File: config.mk
export PLATFORM = ihp-sg13g2
export DESIGN_NAME = qif_spike_decoder_flat
export DESIGN_NICKNAME = d
export VERILOG_FILES = /design/src/rtl/qif_spike_decoder_if.sv /design/src/rtl/qif_spike_decoder.sv /design/src/flat_wrapper.sv
export SDC_FILE = /design/constraint.sdc
export NUM_CORES = 1
export LEC_CHECK = 0
export CAP_MARGIN = 20
export CELL_PAD_IN_SITES_DETAIL_PLACEMENT = 1
export CELL_PAD_IN_SITES_GLOBAL_PLACEMENT = 2
export CORE_UTILIZATION = 43
export CTS_CLUSTER_SIZE = 8
export DETAILED_ROUTE_END_ITERATION = 10
export DONT_BUFFER_PORTS = 1
export GPL_ROUTABILITY_DRIVEN = 0
export PLACE_DENSITY_LB_ADDON = 0.1
export SYNTH_ARGS = -nofsm -noshare
export SYNTH_HDL_FRONTEND = slang
export SYNTH_SLANG_ARGS = --single-unit
File: constraint.sdc
create_clock -name clk -period 2.29 [get_ports clk]
set_input_delay 0.1145 -clock clk [delete_from_list [all_inputs] [get_ports clk]]
set_output_delay 0.1145 -clock clk [all_outputs]
set_load 0.005 [all_outputs]
File: src/rtl/qif_spike_decoder_if.sv
// Rate-result handshake between the spike decoder and its consumer.
// The decoder is the master: it offers rate_out/out_valid, the consumer returns out_ready.
interface qif_spike_decoder_if #(
    parameter int CNT_W = 8
);
    logic [CNT_W-1:0] rate_out;
    logic             out_valid;
    logic             out_ready;

    modport master (output rate_out, output out_valid, input out_ready);
    modport slave  (input rate_out, input out_valid, output out_ready);
endinterface

File: src/rtl/qif_spike_decoder.sv
// Decodes the QIF neuron spike train into a per-window spike count (rate code)
// and the most recent inter-spike interval (temporal code).
module qif_spike_decoder #(
    parameter int WIN_W = 16,
    parameter int CNT_W = 8,
    parameter int ISI_W = 16
) (
    input  logic                   clk,
    input  logic                   rst,
    input  logic                   en,
    input  logic [WIN_W-1:0]       window_len,
    input  logic                   spike_in,
    qif_spike_decoder_if.master    rate_if,
    output logic                   overrun,
    output logic [ISI_W-1:0]       isi_out,
    output logic                   isi_valid
);

    typedef enum logic {IDLE, RUN} state_t;

    state_t           state, state_nxt;
    logic             spike_prev;
    logic [WIN_W-1:0] win_len_q;
    logic [WIN_W-1:0] win_cnt;
    logic [CNT_W-1:0] spike_cnt;
    logic [ISI_W-1:0] isi_timer;
    logic             isi_seen;
    logic [CNT_W-1:0] rate_q;
    logic             valid_q;

    logic             spike_edge;
    logic [WIN_W-1:0] win_len_in;
    logic [CNT_W-1:0] spike_sum;
    logic [ISI_W-1:0] isi_inc;
    logic             terminal;
    logic             xfer;

    assign rate_if.rate_out  = rate_q;
    assign rate_if.out_valid = valid_q;

    // A level held for several cycles is a single spike.
    assign spike_edge = spike_in & ~spike_prev;
    assign win_len_in = (window_len == '0) ? WIN_W'(1) : window_len;
    assign spike_sum  = (spike_cnt == '1) ? spike_cnt : spike_cnt + CNT_W'(spike_edge);
    assign isi_inc    = (isi_timer == '1) ? isi_timer : isi_timer + ISI_W'(1);
    assign terminal   = (win_cnt == win_len_q - WIN_W'(1));
    assign xfer       = valid_q & rate_if.out_ready;

    always_ff @(posedge clk or posedge rst) begin
        if (rst) state <= IDLE;
        else     state <= state_nxt;
    end

    always_comb begin
        state_nxt = state;
        case (state)
            IDLE:    if (en)  state_nxt = RUN;
            RUN:     if (!en) state_nxt = IDLE;
            default: state_nxt = IDLE;
        endcase
    end

    always_ff @(posedge clk or posedge rst) begin
        if (rst) begin
            spike_prev <= 1'b0;
            win_len_q  <= '0;
            win_cnt    <= '0;
            spike_cnt  <= '0;
            isi_timer  <= '0;
            isi_seen   <= 1'b0;
            rate_q     <= '0;
            valid_q    <= 1'b0;
            overrun    <= 1'b0;
            isi_out    <= '0;
            isi_valid  <= 1'b0;
        end else begin
            spike_prev <= spike_in;
            isi_valid  <= 1'b0;
            case (state)
                IDLE: begin
                    if (en) begin
                        win_len_q <= win_len_in;
                        win_cnt   <= '0;
                        spike_cnt <= '0;
                        isi_timer <= '0;
                        isi_seen  <= 1'b0;
                    end
                end
                RUN: begin
                    if (!en) begin
                        // rate_out and isi_out deliberately keep their last values.
                        valid_q   <= 1'b0;
                        overrun   <= 1'b0;
                        win_cnt   <= '0;
                        spike_cnt <= '0;
                        isi_timer <= '0;
                        isi_seen  <= 1'b0;
                    end else begin
                        if (terminal) begin
                            rate_q    <= spike_sum;
                            valid_q   <= 1'b1;
                            if (valid_q && !rate_if.out_ready) overrun <= 1'b1;
                            win_cnt   <= '0;
                            spike_cnt <= '0;
                            win_len_q <= win_len_in;
                        end else begin
                            win_cnt   <= win_cnt + WIN_W'(1);
                            spike_cnt <= spike_sum;
                            if (xfer) valid_q <= 1'b0;
                        end

                        // Interval timing runs across window boundaries.
                        if (spike_edge) begin
                            isi_timer <= ISI_W'(1);
                            isi_seen  <= 1'b1;
                            if (isi_seen) begin
                                isi_out   <= isi_timer;
                                isi_valid <= 1'b1;
                            end
                        end else begin
                            isi_timer <= isi_inc;
                        end
                    end
                end
                default: ;
            endcase
        end
    end

endmodule

File: src/flat_wrapper.sv
// flat-port wrapper written by rule: the top's interface ports become plain ports
module qif_spike_decoder_flat 
#(
    parameter int WIN_W = 16,
    parameter int CNT_W = 8,
    parameter int ISI_W = 16
)
  (clk, rst, en, window_len, spike_in, overrun, isi_out, isi_valid, rate_if_rate_out, rate_if_out_valid, rate_if_out_ready);
  qif_spike_decoder_if #(.CNT_W(CNT_W)) rate_if_i ();
  input  logic clk;
  input  logic rst;
  input  logic en;
  input  logic [WIN_W-1:0] window_len;
  input  logic spike_in;
  output logic overrun;
  output logic [ISI_W-1:0] isi_out;
  output logic isi_valid;
  output wire logic [$bits(rate_if_i.rate_out)-1:0] rate_if_rate_out;
  output wire logic [$bits(rate_if_i.out_valid)-1:0] rate_if_out_valid;
  input wire logic [$bits(rate_if_i.out_ready)-1:0] rate_if_out_ready;
  assign rate_if_rate_out = rate_if_i.rate_out;
  assign rate_if_out_valid = rate_if_i.out_valid;
  assign rate_if_i.out_ready = rate_if_out_ready;
  qif_spike_decoder #(.WIN_W(WIN_W), .CNT_W(CNT_W), .ISI_W(ISI_W)) u_core (.clk(clk), .rst(rst), .en(en), .window_len(window_len), .spike_in(spike_in), .rate_if(rate_if_i), .overrun(overrun), .isi_out(isi_out), .isi_valid(isi_valid));
endmodule
==> results of run 1 <==
==> stage by stage <==
stage                     utilization [%]  instances
final                                49.3        519
after global routing                 49.3        519
after CTS                            49.3        519
after detailed placement             43.4        473
after global placement               43.4        473
after floorplan                         -        478
==> sequential cells by signal (all words and copies together) (netlist names), 8 cells and up <==
name	count
u_core.win_len_q	16
u_core.isi_timer	16
u_core.win_cnt	16
u_core.isi_out	16
u_core.spike_cnt	8
u_core.rate_if.rate_out	8
==> layout make-up <==
| cell class | instances | area [um^2] |
|---|---|---|
| multi-input combinational | 326 | 3600 |
| clock inverter | 10 | 54.4 |
| sequential | 86 | 4210 |
| timing repair buffer | 50 | 568 |
| clock buffer | 17 | 749 |
| inverter | 30 | 163 |
| fill | 1223 | 9600 |
==> power by group <==
part           internal [W]  switching (W)  total, W
combinational     0.0000991       0.000108  0.000207
sequential          0.00209      0.0000461   0.00214
clock               0.00106       0.000487   0.00154
==> cell usage in the layout, fill, tap and decap left out, drive strengths merged, types with 16 or more instances in the layout <==
cell type,instances
a21oi,24
buf,48
dfrbpq,86
nor2,30
nand3,16
inv,40
mux2,42
and2,18
dlygate4sd3,19
o21ai,51
nand2,32
==> metal layers <==
| layer | vias up | GRT usage, % | share of wire, % |
|---|---|---|---|
| Metal1 | 1804 | - | - |
| Metal2 | 1633 | 18.1 | 53 |
| Metal3 | 28 | 11.1 | 46 |
| Metal4 | 0 | 0.104 | 1.2 |
| Metal5 | - | 0 | 0 |
==> path summary, 6_finish.rpt <==
check | startpoint | to | cells after the start
hold reg to reg | u_core.isi_seen | u_core.isi_seen | 2
setup / recovery | u_core.win_len_q[1] | u_core.rate_if.rate_out[2] | 9
min in group asynchronous | rst | u_core.state | 1
hold / removal | en | u_core.isi_seen | 3
max in group asynchronous | rst | u_core.win_len_q[11] | 4
setup reg to reg | u_core.win_len_q[1] | u_core.rate_if.rate_out[2] | 9
==> timing repair <==
item | CTS | global route
endpoints found under the setup margin | 0 | 4
hold buffers | 19 | 0
gates resized for setup | 0 | 1
endpoints found under the hold margin | 20 | 0
==> logic make-up after synthesis <==
kind of cell,Yosys count
AOI/OAI and AO/OA,95
and+or+nand+nor,165
buffers and inverters,66
muxes,42
xor gates and xnor gates,24
DFF,86
==> tightest hold or removal path, stage by stage <==
cell and delay [ns]:
nor2_1 0.06, nand2_1 0.05, o21ai_1 0.04
==> metrics.txt, run 1 <==
syn nets=499; violated checks=fanout limit; worst endpoint required time=2.46 ns; CP Launch Type=flip-flop; FF+latch count, synth=86; max cap viols=0; Synth cell types=31; GRT Residual Overflow=0; CP Max Fanout=8; PD cells=416 nW/um^2; Via density=6.68; DP Wirelength=11300 um; FMAX=486 MHz; starting density of the core=44.3%; routed wire length=15100 um; status=finished with violations; CTS tree=built; Die ar.=30500 um^2; Antenna Nets Post-Route=0; Hold Vio Cnt, Final=0; top post-synthesis cells by area=dfrbpq_1 50%, mux2_1 9.1%, o21ai_1 5.5%; n_diodes=0; crit share post-route=89.8%; H-tree Lvls=4; Yosys top cell area share=50.3%; initial antenna violation count=0; Final Slew Violations=0; # DRC=0; clock slew at reported path FFs=0.03 ns; sequential area share after synthesis=50.3%; CP endpoint kind=flip-flop; CP delay by family, top=simple AND/OR/NAND/NOR gates; layout cell share with drive strength beyond 1=5.78%; TritonRoute pass-1 iters=4; via count=3465; complex-gate fraction of the synthesized area=11.0%; hold slack=0.0172 ns; number of buffers and inverters on the critical path=1; die height=175 um; Die W=175 um; WP data arrival=2.23 ns; synthesized cell area=8380 um^2; core area=18900 um^2; Final nets=532; simple-gate share of the synthesized area=18.6%; largest net degree at the start of global routing=17; row count=36; wire per inst=29.2 um; Post-synth top cells=86 x dfrbpq_1, 51 x o21ai_1, 42 x mux2_1; RSZ-0062 raised after global routing=false; most frequent cell after synthesis=dfrbpq_1; CTS Buf Count=17; n_taps=0; fin crit period=2.06 ns; clock buffer depth=2; Worst-Margin Slew=0.551 ns; XOR/XNOR share of the synthesized area=4.16%; Crit Path Category=reg2reg; average cell area after synthesis=17.5 um^2; Yosys Warn Count=1; max-fanout violation count=1; most used cell, CP=nor4_2; leak pwr=611 nW; area leader, netlist=dfrbpq_1; Worst-Skew Late Latency=0.30 ns; synthesized instance count=478; Post-Place Cell Area=8220 um^2; largest family of logic cells by synthesized area=simple AND/OR/NAND/NOR gates; slowest stage delay, CP=0.34 ns; PnR worst setup slack=0.233 ns; wire length on Metal3=6890 um; r2r setup slk=0.23 ns; # clock sinks=86; Root Buffer=buf_8; fin area=9340 um^2; CP max-delay cell=or4_1; post-CTS setup buffers=0; pre-CTS setup slack=0.187 ns; Setup Skew=0.00468 ns; PortBufs=0; Area Overhead vs Synth=11.5%; Design Power=0.00389 W; # IOs=48; Worst IR Drop VDD=6.55 mV; Initial DRC Count=159; vias in the first global route=3751; Worst slew margin=78.0%; Tightest Hold Check Type=in2reg; setup violators final=0; global-route wire length before repair=25000 um; multiplexer share of the synthesized area=9.09%; setup TNS=0 ns; WL Metal2=8070 um; crit-path cells=or4_1 > nor4_2 > xnor2_1 > nand4_1 > nor4_2 > and2_1 > nand2b_1 > buf_1 > mux2_1; ys flop type=dfrbpq_1; Metal4 wire len=178 um; Tot GR Track Use=7.13%
Power figures use the tool's default switching activity.
==> run 2, diff against run 1 <==
- CORE_ASPECT_RATIO: unset -> 0.7
==> metrics.txt, run 2 (synthesis gave the netlist of run 1 again) <==
Die W=202 um (was 175 um); CP delay by family, top=simple AND/OR/NAND/NOR gates (unchanged); Initial DRC Count=178 (was 159); number of buffers and inverters on the critical path=2 (was 1); Tot GR Track Use=7.14% (was 7.13%); leak pwr=603 nW (was 611 nW); fillers=1238 (was 1223); Final Slew Violations=0 (unchanged); CTS tree=built (unchanged); initial antenna violation count=0 (unchanged); DP Wirelength=11600 um (was 11300 um); CTS Buf Count=17 (unchanged); n_taps=0 (unchanged); most frequent cells in the layout=86 x dfrbpq_1, 51 x o21ai_1, 42 x mux2_1 (unchanged); Worst-Skew Late Latency=0.30 ns (about the same); Die ar.=30600 um^2 (was 30500 um^2); Tightest Hold Check Type=in2reg (unchanged); Via density=6.54 (was 6.68); H-tree Lvls=4 (unchanged); leading cell type in the layout, fill and taps excluded=dfrbpq_1 (unchanged); Crit Path Category=reg2reg (unchanged); slowest stage delay, CP=0.36 ns (was 0.34 ns); Final Util=49.5% (was 49.3%); core area=18900 um^2 (about the same); Root Buffer=buf_8 (unchanged); setup violators final=0 (unchanged); CP Max Fanout=7 (was 8); CP max-delay cell=or4_2 (was or4_1); FMAX=472 MHz (was 486 MHz); max-fanout violation count=1 (unchanged); row count=30 (was 36); starting density of the core=44.4% (was 44.3%); status=finished with violations (unchanged); vias in the first global route=3725 (was 3751); clock slew at reported path FFs=0.03 ns (about the same); routed wire length=15600 um (was 15100 um); die height=152 um (was 175 um); # IOs=48 (unchanged); # DRC=0 (unchanged); TritonRoute pass-1 iters=4 (unchanged); most used cell, CP=nor4_2 (unchanged); worst endpoint required time=2.46 ns (about the same); Antenna Nets Post-Route=0 (unchanged); Worst-Margin Slew=0.484 ns (was 0.551 ns); Worst IR Drop VDD=8.75 mV (was 6.55 mV); crit share post-route=92.5% (was 89.8%); max cap viols=0 (unchanged); GRT Residual Overflow=0 (unchanged); WP data arrival=2.29 ns (was 2.23 ns); violated checks=fanout limit (unchanged); Area Overhead vs Synth=11.6% (was 11.5%); Setup Skew=0.00994 ns (was 0.00468 ns); CP endpoint kind=flip-flop (unchanged); fin crit period=2.12 ns (was 2.06 ns); n_diodes=0 (unchanged); largest net degree at the start of global routing=17 (unchanged); Final nets=537 (was 532); pre-CTS setup slack=0.133 ns (was 0.187 ns); PortBufs=0 (unchanged); global-route wire length before repair=25400 um (was 25000 um); Worst slew margin=80.7% (was 78.0%); crit-path cells=or4_2 > nor4_2 > xnor2_1 > nand4_1 > nor4_2 > buf_2 > and2_1 > nand2b_1 > buf_1 > mux2_1 (was or4_1 > nor4_2 > xnor2_1 > nand4_1 > nor4_2 > and2_1 > nand2b_1 > buf_1 > mux2_1); wire per inst=29.8 um (was 29.2 um); CP Launch Type=flip-flop (unchanged); # clock sinks=86 (unchanged); PD cells=417 nW/um^2 (was 416 nW/um^2); via count=3426 (was 3465); Hold Vio Cnt, Final=0 (unchanged); layout cell share with drive strength beyond 1=5.53% (was 5.78%); PnR worst setup slack=0.172 ns (was 0.233 ns); clock buffer depth=2 (unchanged)
==> run 2: metrics by stage <==
stage	hold slack [ns]	total power, W	cells	TNS (ns)	area, um^2
4_1_cts	0.0537	0.00392	522	0	9340
3_3_place_gp	0.148	0.00234	476	0	8220
6_report	0.0647	0.00390	524	0	9360
2_1_floorplan	0.147	0.00231	478	0	8380
5_1_grt	0.0597	0.00401	524	-0.0150	9360
3_5_place_dp	0.148	0.00234	476	0	8220
==> run 2: worst register-to-register path, stage delays in order (launching register included) <==
cell and delay, ns:
dfrbpq_1 0.23, or4_2 0.36, nor4_2 0.21, xnor2_1 0.14, nand4_1 0.16, nor4_2 0.13
buf_2 0.13, and2_1 0.11, nand2b_1 0.17, buf_1 0.19, mux2_1 0.16
==> run 2: repair_timing <==
action                                 4_1_cts  5_1_grt
endpoints found under the hold margin       20        0
setup buffers                                0        2
gates resized for setup                      0        2
hold buffers                                19        0
setup endpoints to repair                    0       29
==> run 2: routing by layer <==
layer	wire, um	GRT usage (%)	part of all wire, %	up-vias
Metal4	123	0	0.79	0
Metal2	7930	16.4	51	1591
Metal5	0	0	0	-
Metal3	7580	12.5	48	30
Metal1	-	-	-	1805
==> run 2: layout make-up <==
cell class / instances / area, um^2 / share of cell area, %
clock buffer: 17 / 749 / 8.01
timing repair buffer: 55 / 581 / 6.20
clock inverter: 10 / 54.4 / 0.582
multi-input combinational: 326 / 3600 / 38.4
sequential: 86 / 4210 / 45.0
inverter: 30 / 163 / 1.74
==> run 2: report_power, final <==
| part | internal (W) | switching, W | total, W |
|---|---|---|---|
| Sequential | 0.00209 | 0.0000414 | 0.00213 |
| Combinational | 0.0000987 | 0.000115 | 0.000213 |
| Clock | 0.00106 | 0.000497 | 0.00156 |
==> run 2: path summary, 6_finish.rpt <==
kind | from | depth (start not counted) | slack (ns) | to
max in group asynchronous | rst | 4 | 1.37 | u_core.win_len_q[2]
worst min register to register | u_core.isi_seen | 2 | 0.29 | u_core.isi_seen
worst min-delay path | en | 3 | 0.06 | u_core.isi_timer[0]
min in group asynchronous | rst | 1 | 0.14 | u_core.spike_cnt[6]
worst max-delay path | u_core.win_len_q[0] | 10 | 0.17 | u_core.rate_if.rate_out[3]
worst max register to register | u_core.win_len_q[0] | 10 | 0.17 | u_core.rate_if.rate_out[3]
==> run 3, diff against run 2 <==
- REMOVE_ABC_BUFFERS: unset -> 1
==> metrics.txt, run 3 (synthesis gave the netlist of run 1 again) <==
status=finished with violations (unchanged); violated checks=fanout limit (unchanged); Via density=6.69 (was 6.54); Final nets=532 (was 537); hold path startpoint=rate_if_out_ready (was en); crit share post-route=90.1% (was 92.5%); vias in the first global route=3827 (was 3725); Final Util=49.2% (was 49.5%); CP Launch Type=flip-flop (unchanged); CP Max Fanout=8 (was 7); n_diodes=0 (unchanged); leak pwr=610 nW (was 603 nW); PD cells=418 nW/um^2 (was 417 nW/um^2); slowest stage delay, CP=0.34 ns (was 0.36 ns); Setup Skew=0.00497 ns (was 0.00994 ns); Area Overhead vs Synth=11.0% (was 11.6%); DP Wirelength=11500 um (was 11600 um); starting density of the core=44.4% (unchanged); CP endpoint kind=flip-flop (unchanged); Tot GR Track Use=7.13% (was 7.14%); # DRC=0 (unchanged); number of buffers and inverters on the critical path=2 (unchanged); setup violators final=0 (unchanged); PortBufs=0 (unchanged); Worst Setup SP=u_core.win_len_q[1] (was u_core.win_len_q[0]); # clock sinks=86 (unchanged); WP data arrival=2.23 ns (was 2.29 ns); fillers=1216 (was 1238); pre-CTS setup slack=0.204 ns (was 0.133 ns); row count=30 (unchanged); setup TNS=0 ns (unchanged); clock buffer depth=2 (unchanged); n_taps=0 (unchanged); most frequent cells in the layout=86 x dfrbpq_1, 51 x o21ai_1, 42 x mux2_1 (unchanged); Initial DRC Count=231 (was 178); Reg-to-Reg Start=u_core.win_len_q[1] (was u_core.win_len_q[0]); routed wire length=15700 um (was 15600 um); global-route wire length before repair=25600 um (was 25400 um); max-fanout violation count=1 (unchanged); RSZ-0062 raised after global routing=false; Hold Vio Cnt, Final=0 (unchanged); max cap viols=0 (unchanged); Worst slew margin=78.6% (was 80.7%); largest net degree at the start of global routing=17 (unchanged); die height=152 um (unchanged); Worst IR Drop VDD=9.43 mV (was 8.75 mV); CTS tree=built (unchanged); Tightest Hold Check Type=in2reg (unchanged); wire per inst=30.2 um (was 29.8 um); Final Slew Violations=0 (unchanged); fin crit period=2.06 ns (was 2.12 ns); crit-path cells=or4_1 > or3_1 > nor4_1 > mux2_1 > and2_1 > a21oi_1 > buf_1 > buf_1 > a21oi_1 > o21ai_1 (was or4_2 > nor4_2 > xnor2_1 > nand4_1 > nor4_2 > buf_2 > and2_1 > nand2b_1 > buf_1 > mux2_1); # IOs=48 (unchanged); core area=18900 um^2 (unchanged); H-tree Lvls=4 (unchanged); Die ar.=30600 um^2 (unchanged); Register Area=4210 um^2 (unchanged); Antenna Nets Post-Route=0 (unchanged); worst endpoint required time=2.46 ns (about the same); TritonRoute pass-1 iters=4 (unchanged); leading cell type in the layout, fill and taps excluded=dfrbpq_1 (unchanged); Worst-Skew Late Latency=0.30 ns (about the same); post-CTS setup buffers=0 (unchanged); Crit Path Category=reg2reg (unchanged); CP max-delay cell=or4_1 (was or4_2); multi-input combinational cell area=3590 um^2 (was 3600 um^2); via count=3470 (was 3426); layout cell share with drive strength beyond 1=4.62% (was 5.53%); Worst-Margin Slew=0.536 ns (was 0.484 ns); Root Buffer=buf_8 (unchanged); Die W=202 um (unchanged); CTS Buf Count=17 (unchanged); clock slew at reported path FFs=0.03 ns (about the same); GRT Residual Overflow=0 (unchanged); PnR worst setup slack=0.226 ns (was 0.172 ns); FMAX=484 MHz (was 472 MHz); initial antenna violation count=0 (unchanged); CP delay by family, top=simple AND/OR/NAND/NOR gates (unchanged)
[run 3: changes by cell type in the layout (fill, tap and decap cells not counted), sizes merged]
| cell | delta |
|---|---|
| buf | -4 |
| dlygate4sd3 | -1 |
[run 3: worst min-delay path: stages]
cell and delay, ns:
nor2b_1 0.04, nand3_1 0.05, a22oi_1 0.06
[run 3: path summary, 6_finish.rpt]
kind,endpoint,slack (ns),cells after the start
max in group asynchronous,u_core.win_len_q[4],1.57,4
min reg2reg,u_core.isi_seen,0.30,2
max reg2reg,u_core.spike_cnt[3],0.23,10
min in group asynchronous,u_core.isi_out[1],0.05,1
min,u_core.overrun,0.01,3
max,u_core.spike_cnt[3],0.23,10
[run 3: layout make-up]
cell class	instances	share of cell area, %
inverters	30	1.76
multi-input cells	326	38.6
clock inverters	10	0.585
flip-flops and latches	86	45.3
repair buffers	50	5.70
clock buffers	17	8.06
[run 3: power by group]
| group | internal, W | switching [W] |
|---|---|---|
| Clock | 0.00106 | 0.000489 |
| Sequential | 0.00209 | 0.0000456 |
| Combinational | 0.0000962 | 0.000110 |
| Total | 0.00324 | 0.000645 |
[run 3: layer usage]
metal	up-vias	track usage, %	wire, um
Metal5	-	0	0
Metal3	43	11.5	7120
Metal1	1802	-	-
Metal4	0	0	202
Metal2	1625	17.8	8340
[run 3: repair_timing]
action / in CTS / in global routing
hold endpoints to repair: 20 / 0
hold buffers: 18 / 0
gates resized for setup: 0 / 0
endpoints found under the setup margin: 0 / 0
[run 3: per-stage QoR]
stage          power, W  cells  area (um^2)  hold slack [ns]
6_report        0.00389    519         9300           0.0132
5_1_grt         0.00400    519         9300           0.0233
4_1_cts         0.00392    519         9300          0.00401
3_5_place_dp    0.00234    474         8200            0.148
3_3_place_gp    0.00233    474         8200            0.148
2_1_floorplan   0.00228    442         7970            0.147
